**src/rtl/load_store_unit.sv**
```systemverilog
// ---------------------------------------------------------------------------
// load_store_unit
//   Converts one RISC-V load/store per instruction into a single word-aligned
//   memory bus transaction. The effective address comes straight from the ALU.
//   Stores get per-byte strobes and lane-replicated data. Loads get the
//   addressed lane sign/zero-extended. The core is stalled while the access
//   is in flight. Misaligned, illegal-encoding and bus-timeout cases abort
//   with a one-cycle fault pulse instead of completing.
//
// Ports
//   clk, resetn        clock, synchronous active-low reset
//   lsu_valid          instruction valid for the LSU
//   is_load, is_store  access type (both high = illegal)
//   funct3             RISC-V width/sign field
//   addr               effective address
//   store_data         rs2 value
//   stall              hold PC/instruction (combinational)
//   done               1-cycle success pulse; load_data valid with it
//   load_data          extended load result, held until the next load
//   fault, fault_cause 1-cycle abort pulse; 01 misaligned, 10 timeout,
//                      11 illegal encoding
//   mem_req/we/addr/wstrb/wdata   bus request, held stable until mem_ready
//   mem_ready, mem_rdata          bus handshake and read data
// ---------------------------------------------------------------------------

// One byte lane of the store path: strobe bit and source byte for this lane.
module lsu_byte_lane #(
    parameter int unsigned LANE = 0
) (
    input  logic [1:0] size,    // funct3[1:0]: 00 byte, 01 half, 10 word
    input  logic [1:0] off,     // addr[1:0]
    input  logic [31:0] sd,
    output logic        strb,
    output logic [7:0]  wbyte
);
    localparam logic [1:0] L = 2'(LANE);

    // Which byte of store_data feeds this lane after replication.
    logic [1:0] src;

    always_comb begin
        strb = 1'b0;
        src  = 2'b00;
        case (size)
            2'b00: begin
                strb = (off == L);
                src  = 2'b00;
            end
            // Halfwords are aligned here, so off[1] picks the lane pair.
            2'b01: begin
                strb = (off[1] == L[1]);
                src  = {1'b0, L[0]};
            end
            2'b10: begin
                strb = 1'b1;
                src  = L;
            end
            default: begin
                strb = 1'b0;
                src  = 2'b00;
            end
        endcase
    end

    always_comb begin
        case (src)
            2'd0:    wbyte = sd[7:0];
            2'd1:    wbyte = sd[15:8];
            2'd2:    wbyte = sd[23:16];
            default: wbyte = sd[31:24];
        endcase
    end
endmodule

module load_store_unit #(
    parameter int unsigned TIMEOUT_CYCLES = 255
) (
    input  logic        clk,
    input  logic        resetn,
    input  logic        lsu_valid,
    input  logic        is_load,
    input  logic        is_store,
    input  logic [2:0]  funct3,
    input  logic [31:0] addr,
    input  logic [31:0] store_data,
    output logic        stall,
    output logic        done,
    output logic [31:0] load_data,
    output logic        fault,
    output logic [1:0]  fault_cause,
    output logic        mem_req,
    output logic        mem_we,
    output logic [31:0] mem_addr,
    output logic [3:0]  mem_wstrb,
    output logic [31:0] mem_wdata,
    input  logic        mem_ready,
    input  logic [31:0] mem_rdata
);
    localparam int unsigned NUM_LANES = 4;
    // Counter value on the last BUSY cycle the bus is allowed.
    localparam logic [15:0] TO_LAST = 16'(TIMEOUT_CYCLES - 1);

    localparam logic [1:0] CAUSE_MISALIGN = 2'b01;
    localparam logic [1:0] CAUSE_TIMEOUT  = 2'b10;
    localparam logic [1:0] CAUSE_ILLEGAL  = 2'b11;

    typedef enum logic [1:0] {IDLE, BUSY, RESP, ERR} state_t;

    // What the load path needs to remember once the instruction has moved on.
    typedef struct packed {
        logic [2:0] funct3;
        logic [1:0] off;
    } req_t;

    state_t      state;
    req_t        req_q;
    logic [15:0] cnt;

    logic        start;
    logic        illegal;
    logic        misaligned;

    logic [NUM_LANES-1:0]        strb_c;
    logic [NUM_LANES-1:0][7:0]   wdata_c;

    logic [31:0] lane_w;
    logic [31:0] ext;

    // ------------------------------------------------------------------
    // Decode of the instruction presented in IDLE
    // ------------------------------------------------------------------
    assign start = lsu_valid & (is_load | is_store);

    always_comb begin
        illegal = 1'b0;
        if (is_load & is_store) begin
            illegal = 1'b1;
        end else if (is_load) begin
            case (funct3)
                3'b000, 3'b001, 3'b010, 3'b100, 3'b101: illegal = 1'b0;
                default:                                illegal = 1'b1;
            endcase
        end else if (is_store) begin
            case (funct3)
                3'b000, 3'b001, 3'b010: illegal = 1'b0;
                default:                illegal = 1'b1;
            endcase
        end
    end

    always_comb begin
        case (funct3[1:0])
            2'b01:   misaligned = addr[0];
            2'b10:   misaligned = |addr[1:0];
            default: misaligned = 1'b0;
        endcase
    end

    // ------------------------------------------------------------------
    // Store lanes: strobes and replicated data, captured on entry to BUSY
    // ------------------------------------------------------------------
    genvar gi;
    generate
        for (gi = 0; gi < NUM_LANES; gi++) begin : g_lane
            lsu_byte_lane #(.LANE(gi)) u_lane (
                .size  (funct3[1:0]),
                .off   (addr[1:0]),
                .sd    (store_data),
                .strb  (strb_c[gi]),
                .wbyte (wdata_c[gi])
            );
        end
    endgenerate

    // ------------------------------------------------------------------
    // Load extraction from the returning bus word
    // ------------------------------------------------------------------
    always_comb begin
        lane_w = mem_rdata >> {req_q.off, 3'b000};
        case (req_q.funct3)
            3'b000:  ext = {{24{lane_w[7]}},  lane_w[7:0]};
            3'b001:  ext = {{16{lane_w[15]}}, lane_w[15:0]};
            3'b100:  ext = {24'd0, lane_w[7:0]};
            3'b101:  ext = {16'd0, lane_w[15:0]};
            default: ext = lane_w;
        endcase
    end

    // ------------------------------------------------------------------
    // Stall: only IDLE depends on the incoming instruction
    // ------------------------------------------------------------------
    always_comb begin
        if (!resetn)
            stall = 1'b0;
        else if (state == IDLE)
            stall = start;
        else
            stall = (state == BUSY);
    end

    // ------------------------------------------------------------------
    // Control FSM with registered bus and result outputs
    // ------------------------------------------------------------------
    always_ff @(posedge clk) begin
        if (!resetn) begin
            state       <= IDLE;
            req_q       <= '0;
            cnt         <= '0;
            done        <= 1'b0;
            fault       <= 1'b0;
            fault_cause <= 2'b00;
            load_data   <= '0;
            mem_req     <= 1'b0;
            mem_we      <= 1'b0;
            mem_addr    <= '0;
            mem_wstrb   <= 4'b0000;
            mem_wdata   <= '0;
        end else begin
            // Pulses last exactly one cycle unless re-armed below.
            done  <= 1'b0;
            fault <= 1'b0;

            case (state)
                IDLE: begin
                    if (start) begin
                        if (illegal) begin
                            state       <= ERR;
                            fault       <= 1'b1;
                            fault_cause <= CAUSE_ILLEGAL;
                        end else if (misaligned) begin
                            state       <= ERR;
                            fault       <= 1'b1;
                            fault_cause <= CAUSE_MISALIGN;
                        end else begin
                            state         <= BUSY;
                            req_q.funct3  <= funct3;
                            req_q.off     <= addr[1:0];
                            cnt           <= '0;
                            mem_req       <= 1'b1;
                            mem_we        <= is_store;
                            mem_addr      <= {addr[31:2], 2'b00};
                            mem_wstrb     <= is_store ? strb_c : 4'b0000;
                            mem_wdata     <= wdata_c;
                        end
                    end
                end

                BUSY: begin
                    // Success is checked first so a late ready on the
                    // final allowed cycle still completes.
                    if (mem_ready) begin
                        state     <= RESP;
                        done      <= 1'b1;
                        mem_req   <= 1'b0;
                        mem_we    <= 1'b0;
                        mem_wstrb <= 4'b0000;
                        if (!mem_we)
                            load_data <= ext;
                    end else if (cnt == TO_LAST) begin
                        state       <= ERR;
                        fault       <= 1'b1;
                        fault_cause <= CAUSE_TIMEOUT;
                        mem_req     <= 1'b0;
                        mem_we      <= 1'b0;
                        mem_wstrb   <= 4'b0000;
                    end else begin
                        cnt <= cnt + 16'd1;
                    end
                end

                RESP: begin
                    state <= IDLE;
                end

                ERR: begin
                    state       <= IDLE;
                    fault_cause <= 2'b00;
                end

                default: state <= IDLE;
            endcase
        end
    end
endmodule

```
**config.mk**
```make
export PLATFORM = asap7
export DESIGN_NAME = load_store_unit
export DESIGN_NICKNAME = d
export VERILOG_FILES = /design/src/rtl/load_store_unit.sv
export SDC_FILE = /design/constraint.sdc
export NUM_CORES = 1
export LEC_CHECK = 0
export BUFFER_PORTS_ARGS = -buffer_cell BUFx4_ASAP7_75t_R
export CAP_MARGIN = 30
export CORE_MARGIN = 1
export CORE_UTILIZATION = 54
export CORNER = TC
export DETAILED_ROUTE_END_ITERATION = 6
export PLACE_DENSITY = 0.93
export REMOVE_ABC_BUFFERS = 1
export SYNTH_ARGS = -nofsm -noshare
export SYNTH_HDL_FRONTEND = slang
export SYNTH_HIERARCHICAL = 1
export SYNTH_MINIMUM_KEEP_SIZE = 0
export SYNTH_SLANG_ARGS = --single-unit
```
**constraint.sdc**
```tcl
# times in ps, capacitances in fF
create_clock -name clk -period 310 [get_ports clk]
set_input_delay 31 -clock clk [delete_from_list [all_inputs] [get_ports clk]]
set_output_delay 31 -clock clk [all_outputs]
set_load 3 [all_outputs]
```
==> metrics, run 1 <==
IO buf count=about 210; Pleak=135 nW; worst hold slack=between 5 and 6 ps; placed cells=approximately 1.1k; Worst path top cell family by delay=compound AO/OA/AOI/OAI gates; grt ovf=0; num rows=50; Iter 0 DRT Violations=213; total number of vias=a little over 8k; CP endpoint kind=flop; cells along the critical path=AND4x1 -> AND4x1 -> AO21x1 -> AO21x1 -> BUFx3 -> AOI21x1 -> AOI211x1; footprint of the multi-input gates=roughly 51 sq um; post-route insts no fill=between 1k and 1.5k; Peak Freq=approximately 3300 MHz; final max-slew violation count=0; unrepaired setup endpoints after global routing=no; placed cell areas=approximately 120 sq um; WP buf/inv=1; Max clock buf depth=2; die footprint=~240 sq um; register bit total from synthesis=approximately 130; Slew @ Worst Pin=~110 ps; CTS root buffer=BUFx4; Critical Path AT=between 300 and 400 ps; share of cells above drive strength 1=0.545; Core ar.=approximately 180 sq um; DR WL M3=~1100 microns; register share of total power=0.373; kind of critical path=reg -> reg; initial core utilization=0.548; Sw Pwr=0.445 mW; cell with the largest stage delay on the worst path=DFFHQNx1; worst skew pair latency=a little over 80 ps; final worst path period share=0.980; most frequent cell after synthesis=INVx1; Synth Warn #=36; DRT Pass-1 Iters=4; Slew headroom=0.652; Inserted Clock Buffers=17; first-pass GRT wire length=about 3700 microns; Setup Buffers After CTS=0; GRT Total Usage=0.116; combinational family with the most area after synthesis=compound AO/OA/AOI/OAI gates; Internal Power=1.08 mW; Primary FF master, synth=DFFHQNx1; CTS tree=built; flip-flop and latch area=around 37 sq um; Logic pwr share=0.277; vias in the first global route=between 7k and 8k; number of vias per cell=between 7 and 8; Post-Syn Area per Cell=0.118 sq um; Worst Path Required=373 ps; Final Hold Fails=0; VDD IR max=~5.6 mV; CP Launch Type=flop; WL per Instance=2.01 microns; clk sinks=127; asr flop ratio synth=0; fill count=a little under 900; top post-synthesis cells by count=INVx1 (145), DFFHQNx1 (127), OA211x2 (107); H-Tree Depth=4; wl on M2=834 microns; Final nets=1157; Yosys cell types=34; Final setup violation count=0; max-cap violation count=0; DIE HEIGHT=about 16 microns; Ports=between 200 and 250; ANT cells=0; post-synth top area cell=DFFHQNx1; Post-route DRC=0; Sw Ratio=0.292; reg2reg setup slack=around 6.3 ps; Clock Skew=between 5 and 6 ps; sequential area share after synthesis=0.369; Synth area leaders=DFFHQNx1 (37%), OA211x2 (12%), INVx1 (6.3%); largest net degree at the start of global routing=70; antenna-violating nets left=0; routability cong.=0.565; area grow syn2layout=27.6%; Reg clk slew, reported paths=approximately 16 ps; Clk pwr share=0.350; share of the synthesized area in the top cell type=0.369; total power=roughly 1.5 mW; final wirelength=2340 microns; cell area after layout=~130 sq um; DR WL M4=about 240 microns; Pwr Density=between 10000 and 15000 nW/um^2; HPWL Detailed=around 1700 microns; synthesized area=roughly 100 sq um; type of the most critical hold path=in -> reg; post-synthesis compound-gate area fraction=0.293; simple-gate share of the synthesized area=0.207; Crit path largest cell delay=between 60 and 70 ps; critical path peak fanout=8; cells after synthesis=848; fin crit period=about 300 ps; post-synthesis adder-cell area fraction=0; Die W=between 15 and 20 microns; xor-xnor portion of the synthesized cell area=0.00494; outcome=finished clean
[layout by cell type, fill, tap and decap left out, drive strengths merged]
cell,n
TIELO,2
OA211,107
OAI21,12
AND5,3
XNOR2,1
AO211,1
AND4,10
AOI21,12
BUF,271
OR5,1
AO32,9
OR3,11
INV,162
AOI211,4
AO21,69
AND2,46
NOR3,1
OR2,68
OR4,6
NAND3,1
AO22,9
DFFHQN,127
NOR2,28
XOR2,2
OA21,46
NAND2,24
AND3,32
[cell families after synthesis]
logic type / after synthesis
AOI/OAI and AO/OA: 269
xor gates and xnor gates: 3
buffers and inverters: 217
DFF: 127
other: 1
and+or+nand+nor: 231
[layer usage]
layer  global-route usage  vias to the layer above  share of wire
M1                      -                     3238              -
M7                      0                        -              0
M5                 0.0502                        0          0.070
M4                 0.0324                      169           0.10
M6                      0                        0              0
M3                  0.226                      569           0.47
M2                  0.258                     4252           0.36
[per-stage QoR]
step	setup TNS [ps]	setup slack [ps]	utilization
4_1_cts	0	8.65	0.700
3_5_place_dp	0	5.48	0.666
2_1_floorplan	-16498	-224	-
5_1_grt	0	1.10	0.700
3_3_place_gp	0	8.20	0.666
6_report	0	6.34	0.700
[worst min-delay path, stage by stage]
cell and delay [ps]:
BUFx4 24, INVx1 8, AO21x1 19, AO32x1 19
[area by class of cell]
cell class              count  share of cell area
repair buffers            251               0.197
inverters                 150              0.0520
clock buffers              20              0.0329
tie cells                   2            0.000683
flip-flops and latches    127               0.289
multi-input cells         503               0.396
clock inverters            12             0.00933
well taps                 100              0.0228
[final timing paths]
path | cells after the start | from | to
min | 4 | funct3[0] | mem_wstrb[1]
min reg2reg | 3 | fault_cause[0] | fault_cause[0]
max | 7 | cnt[11] | fault_cause[0]
max reg2reg | 7 | cnt[11] | fault_cause[0]
[power groups by stage]
stage | clock [mW] | sequential (mW) | combinational, mW
CTS | 0.536 | 0.570 | 0.423
detailed placement | 0 | 0.586 | 0.419
finish | 0.534 | 0.570 | 0.423
floorplan | 0 | 0.590 | 0.255
global placement | 0 | 0.585 | 0.415
global route | 0.552 | 0.572 | 0.439
[sequential cells by signal (all words and copies together) (netlist names), 2 cells and up]
register,cells
cnt,16
fault_cause,2
load_data,32
mem_addr,30
mem_wdata,32
mem_wstrb,4
req_q,5
state,2
[what timing repair did]
action                     in CTS  in global routing
setup endpoints to repair       0                 75
hold buffers                   11                  0
hold endpoints to repair       11                  0
resized for setup               0                  4
(Power assumes the default switching activity.)
==> run 2: changes to the inputs <==
PLACE_DENSITY = 0.94   (was 0.93)
SYNTH_HIERARCHICAL = not set   (was 1)
SYNTH_MINIMUM_KEEP_SIZE = not set   (was 0)
clock period = 280 ps   (was 310 ps; I/O delays follow)
==> metrics, run 2 <==
post-route insts no fill=roughly 1.2k; synthesized area=94.2 sq um; GRT Total Usage=0.123; vias in the first global route=slightly below 8k; placed cell areas=~120 sq um; CTS tree=built; worst skew pair latency=approximately 83 ps; asr flop ratio synth=0; R2R depth=6; Pwr Density=between 10000 and 15000 nW/um^2; antenna-violating nets left=0; initial core utilization=0.552; CP endpoint kind=flop; VDD IR max=4.43 mV; Iter 0 DRT Violations=164; CP Launch Type=flop; Die W=between 15 and 20 microns; Ports=~210; cell area after layout=around 130 sq um; grt ovf=0; Post-Syn Area per Cell=approximately 0.12 sq um; failing checks=negative setup slack; DR WL M3=1290 microns; outcome=finished with violations; routability cong.=0.573; DR WL M4=293 microns; CP endpoint=cnt[2]; Worst Path Required=around 350 ps; Pleak=140 nW; setup ws final=-25.4 ps; Final nets=about 1.2k; RR Startpoint=cnt[3]; highest metal used=M5; fill count=between 700 and 800; Slew @ Worst Pin=around 110 ps; sequential area share after synthesis=0.393; final max-slew violation count=0; num rows=48; cells after synthesis=between 700 and 800; Synth area leaders=DFFHQNx1 (39%), OA211x2 (12%), NAND2x1 (7.9%); H-Tree Depth=4; Max clock buf depth=2; Final Hold Fails=0; reg2reg setup slack=-25 ps; max-cap violation count=0; CTS root buffer=BUFx4; Inserted Clock Buffers=17; footprint of the multi-input gates=roughly 47 sq um; fin crit period=305 ps; HPWL Detailed=~1700 microns; total number of vias=8492; Yosys cell types=28; DIE HEIGHT=between 15 and 20 microns; Fin Setup TNS=-462 ps; worst reg2reg endpoint=cnt[2]; largest net degree at the start of global routing=57; commonest non-fill, non-tap cells in the layout=BUFx4 (210), INVx1 (136), DFFHQNx1 (127), OA211x2 (98), BUFx2 (85); Largest regs=load_data (32), mem_wdata (32), mem_addr (30); Critical Path AT=approximately 380 ps; most frequent cell after synthesis=INVx1; unrepaired setup endpoints after global routing=yes; final wirelength=approximately 2500 microns; Peak Freq=approximately 3300 MHz; Reg clk slew, reported paths=~14 ps; Place WS=-26.7 ps; register bit total from synthesis=between 100 and 150; wl on M2=between 700 and 800 microns; flip-flop and latch area=around 37 sq um; post-synth top area cell=DFFHQNx1; total power=~1.6 mW; most common cell after layout, fill and taps aside=BUFx4; clk sinks=between 100 and 150; number of vias per cell=just under 7; Crit. Startpoint=cnt[3]; Primary FF master, synth=DFFHQNx1; Post-route DRC=0; IO buf count=209; Slew headroom=0.643; area grow syn2layout=40.5%; Synth Warn #=1; DRT Pass-1 Iters=4; type of the most critical hold path=in -> reg; critical path peak fanout=9; Final setup violation count=25; WL per Instance=~2 microns; Clock Skew=between 4 and 5 ps; kind of critical path=reg -> reg; top post-synthesis cells by count=INVx1 (138), DFFHQNx1 (127), OA211x2 (98); share of cells above drive strength 1=0.530; worst hold slack=roughly 3.7 ps; ANT cells=0; placed cells=approximately 1.1k; Core ar.=~170 sq um; die footprint=231 sq um; first-pass GRT wire length=~3700 microns; post-layout util=0.775; final worst path period share=1.09; share of the synthesized area in the top cell type=0.393
[run 2: cell types whose count changed after synthesis, sizes merged, moves of 9 or more]
| cell | before | now |
|---|---|---|
| OA21 | 46 | 57 |
| NOR2 | 28 | 13 |
| AO21 | 69 | 60 |
| OR3 | 11 | 24 |
| INV | 150 | 138 |
| NAND2 | 24 | 85 |
| OR2 | 68 | 6 |
| BUF | 67 | 58 |
| OA211 | 107 | 98 |
[run 2: cells by family after synthesis]
kind of cell | after synthesis | share of synthesized area
xor gates and xnor gates | 1 | 0.00170
DFF | 127 | 0.393
AOI/OAI and AO/OA | 251 | 0.287
other | 1 | 0.000464
and+or+nand+nor | 219 | 0.207
buffers and inverters | 196 | 0.111
[run 2: worst min-delay path by stage]
stage          slack, ps     startpoint  depth (start not counted)            to
6_report               4       addr[16]                          3  mem_addr[16]
5_1_grt             0.01  store_data[4]                          3  mem_wdata[4]
4_1_cts             0.03         resetn                          2        cnt[8]
3_5_place_dp          62      mem_ready                          2          done
3_3_place_gp          62      mem_ready                          2          done
2_1_floorplan         30         resetn                          1        cnt[6]
[run 2: final cells by class]
cell class,instances,area share
multi-input cells,471,0.353
flip-flops and latches,127,0.280
repair buffers,358,0.257
inverters,138,0.0458
clock buffers,22,0.0367
well taps,96,0.0211
clock inverters,9,0.00606
tie cells,2,0.000661
[run 2: power breakdown]
part           switching, mW  internal, mW
Sequential            0.0225         0.593
Combinational          0.175         0.214
Clock                  0.240         0.381
[run 2: repair_timing]
action,4_1_cts,5_1_grt
gates cloned,0,1
gates resized for setup,6,2
setup buffers,2,2
hold endpoints to repair,50,28
hold buffers,57,27
pin swaps,15,4
endpoints found under the setup margin,25,51
[run 2: critical path, stage by stage, from the launching register on]
cell	delay [ps]
DFFHQNx1	54
OR5x1	61
OR5x1	60
OA21x2	38
BUFx4f	29
AO21x1	24
OA211x2	31
[run 2: per-layer routing]
metal,up-vias,global-route usage
M6,0,0
M5,0,0.0454
M2,4399,0.261
M1,3290,-
M7,-,0
M3,658,0.256
M4,145,0.0373
==> run 3: changes to the inputs <==
PLACE_DENSITY = 0.83   (was 0.94)
==> metrics, run 3 (synthesis results as in run 2) <==
worst hold slack=7.17 ps; num rows=48; ANT cells=0; setup ws final=-25.7 ps; final wirelength=roughly 2400 microns; Slew headroom=0.684; largest net degree at the start of global routing=52; M4 Usage GRT=0.0385; Max clock buf depth=2; Slew @ Worst Pin=between 100 and 150 ps; most common cell after layout, fill and taps aside=BUFx4; clk sinks=~130; antenna-violating nets left=0; total power=approximately 1.7 mW; post-route insts no fill=1227; unrepaired setup endpoints after global routing=yes; Die W=around 15 microns; placed cell areas=between 100 and 150 sq um; DIE HEIGHT=approximately 15 microns; Largest regs=load_data (32), mem_wdata (32), mem_addr (30); routability cong.=0.583; failing checks=negative setup slack; type of the most critical hold path=in -> reg; kind of critical path=reg -> reg; fill count=between 700 and 800; outcome=finished with violations; post-layout util=0.783; M2 Use GR=0.256; Core ar.=around 170 sq um; die footprint=between 200 and 250 sq um; worst skew pair latency=roughly 83 ps; hold path cells=3; WL per Instance=between 1.5 and 2 microns; max-cap violation count=0; Iter 0 DRT Violations=168; number of vias per cell=between 6 and 7; initial core utilization=0.552; Ports=212; GRT Total Usage=0.123; Final Hold Fails=0; final worst path period share=1.09; CP endpoint kind=flop; HPWL Detailed=1630 microns; Final setup violation count=27; cell area after layout=between 100 and 150 sq um; Pleak=141 nW; fin crit period=between 300 and 400 ps; Inserted Clock Buffers=17; first-pass GRT wire length=approximately 3700 microns; placed cells=about 1.1k; footprint of the multi-input gates=47.0 sq um; Critical Path AT=383 ps; Fin Setup TNS=-399 ps; DRT Pass-1 Iters=6; critical path peak fanout=6; grt ovf=0; Place WS=-36.6 ps; Reg clk slew, reported paths=approximately 15 ps; R2R depth=7; Pwr Density=12800 nW/um^2; VDD IR max=between 5 and 6 mV; Final nets=1223; CTS root buffer=BUFx4; flip-flop and latch area=37.0 sq um; total number of vias=between 8k and 9k; Clock Skew=between 5 and 6 ps; H-Tree Depth=4; Peak Freq=about 3300 MHz; vias in the first global route=between 7k and 8k; Post-route DRC=0; area grow syn2layout=42.0%; CTS tree=built; routing usage on M3=0.255; commonest non-fill, non-tap cells in the layout=BUFx4 (209), INVx1 (137), DFFHQNx1 (127), OA211x2 (98), BUFx2 (94); final max-slew violation count=0; IO buf count=209; GRT Max-Usage Layer=M2; Worst Path Required=approximately 360 ps; CP Launch Type=flop; share of cells above drive strength 1=0.531
## run 3: power breakdown
| group | switching, mW | leakage [nW] | internal, mW |
|---|---|---|---|
| clock | 0.252 | 10.1 | 0.464 |
| combinational | 0.173 | 103 | 0.215 |
| sequential | 0.0217 | 28.2 | 0.593 |
| total | 0.447 | 141 | 1.27 |
## run 3: area by class of cell
type,count,area share
repair buffers,360,0.254
clock buffers,24,0.0436
well taps,96,0.0209
clock inverters,8,0.00796
inverters,138,0.0452
tie cells,2,0.000654
multi-input cells,472,0.351
flip-flops and latches,127,0.277
## run 3: worst paths after layout
check | slack [ps] | from | to
max | -26 | cnt[7] | cnt[15]
min | 7 | addr[0] | req_q[0]
max reg2reg | -26 | cnt[7] | cnt[15]
min reg2reg | 69 | cnt[7] | cnt[7]
## run 3: timing repair
item                                    CTS  global route
hold endpoints to repair                 54            27
resized for setup                         5             7
hold buffers                             66            27
gates cloned                              1             0
pin swaps                                10            11
endpoints found under the setup margin   26            79
setup buffers                             5             5
## run 3: routing by layer
layer	routed length, microns	vias to the layer above
M1	-	3298
M2	806	4312
M3	1220	547
M4	246	152
M5	145	2
M6	0	2
M7	0	-
## run 3: critical path, cell delays in order, from the launching register on
cell and delay, ps:
DFFHQNx1 54, OR5x1 59, OR5x1 58, OA21x2 39
BUFx6f 25, OA21x2 17, OA21x2 23, OA21x2 23
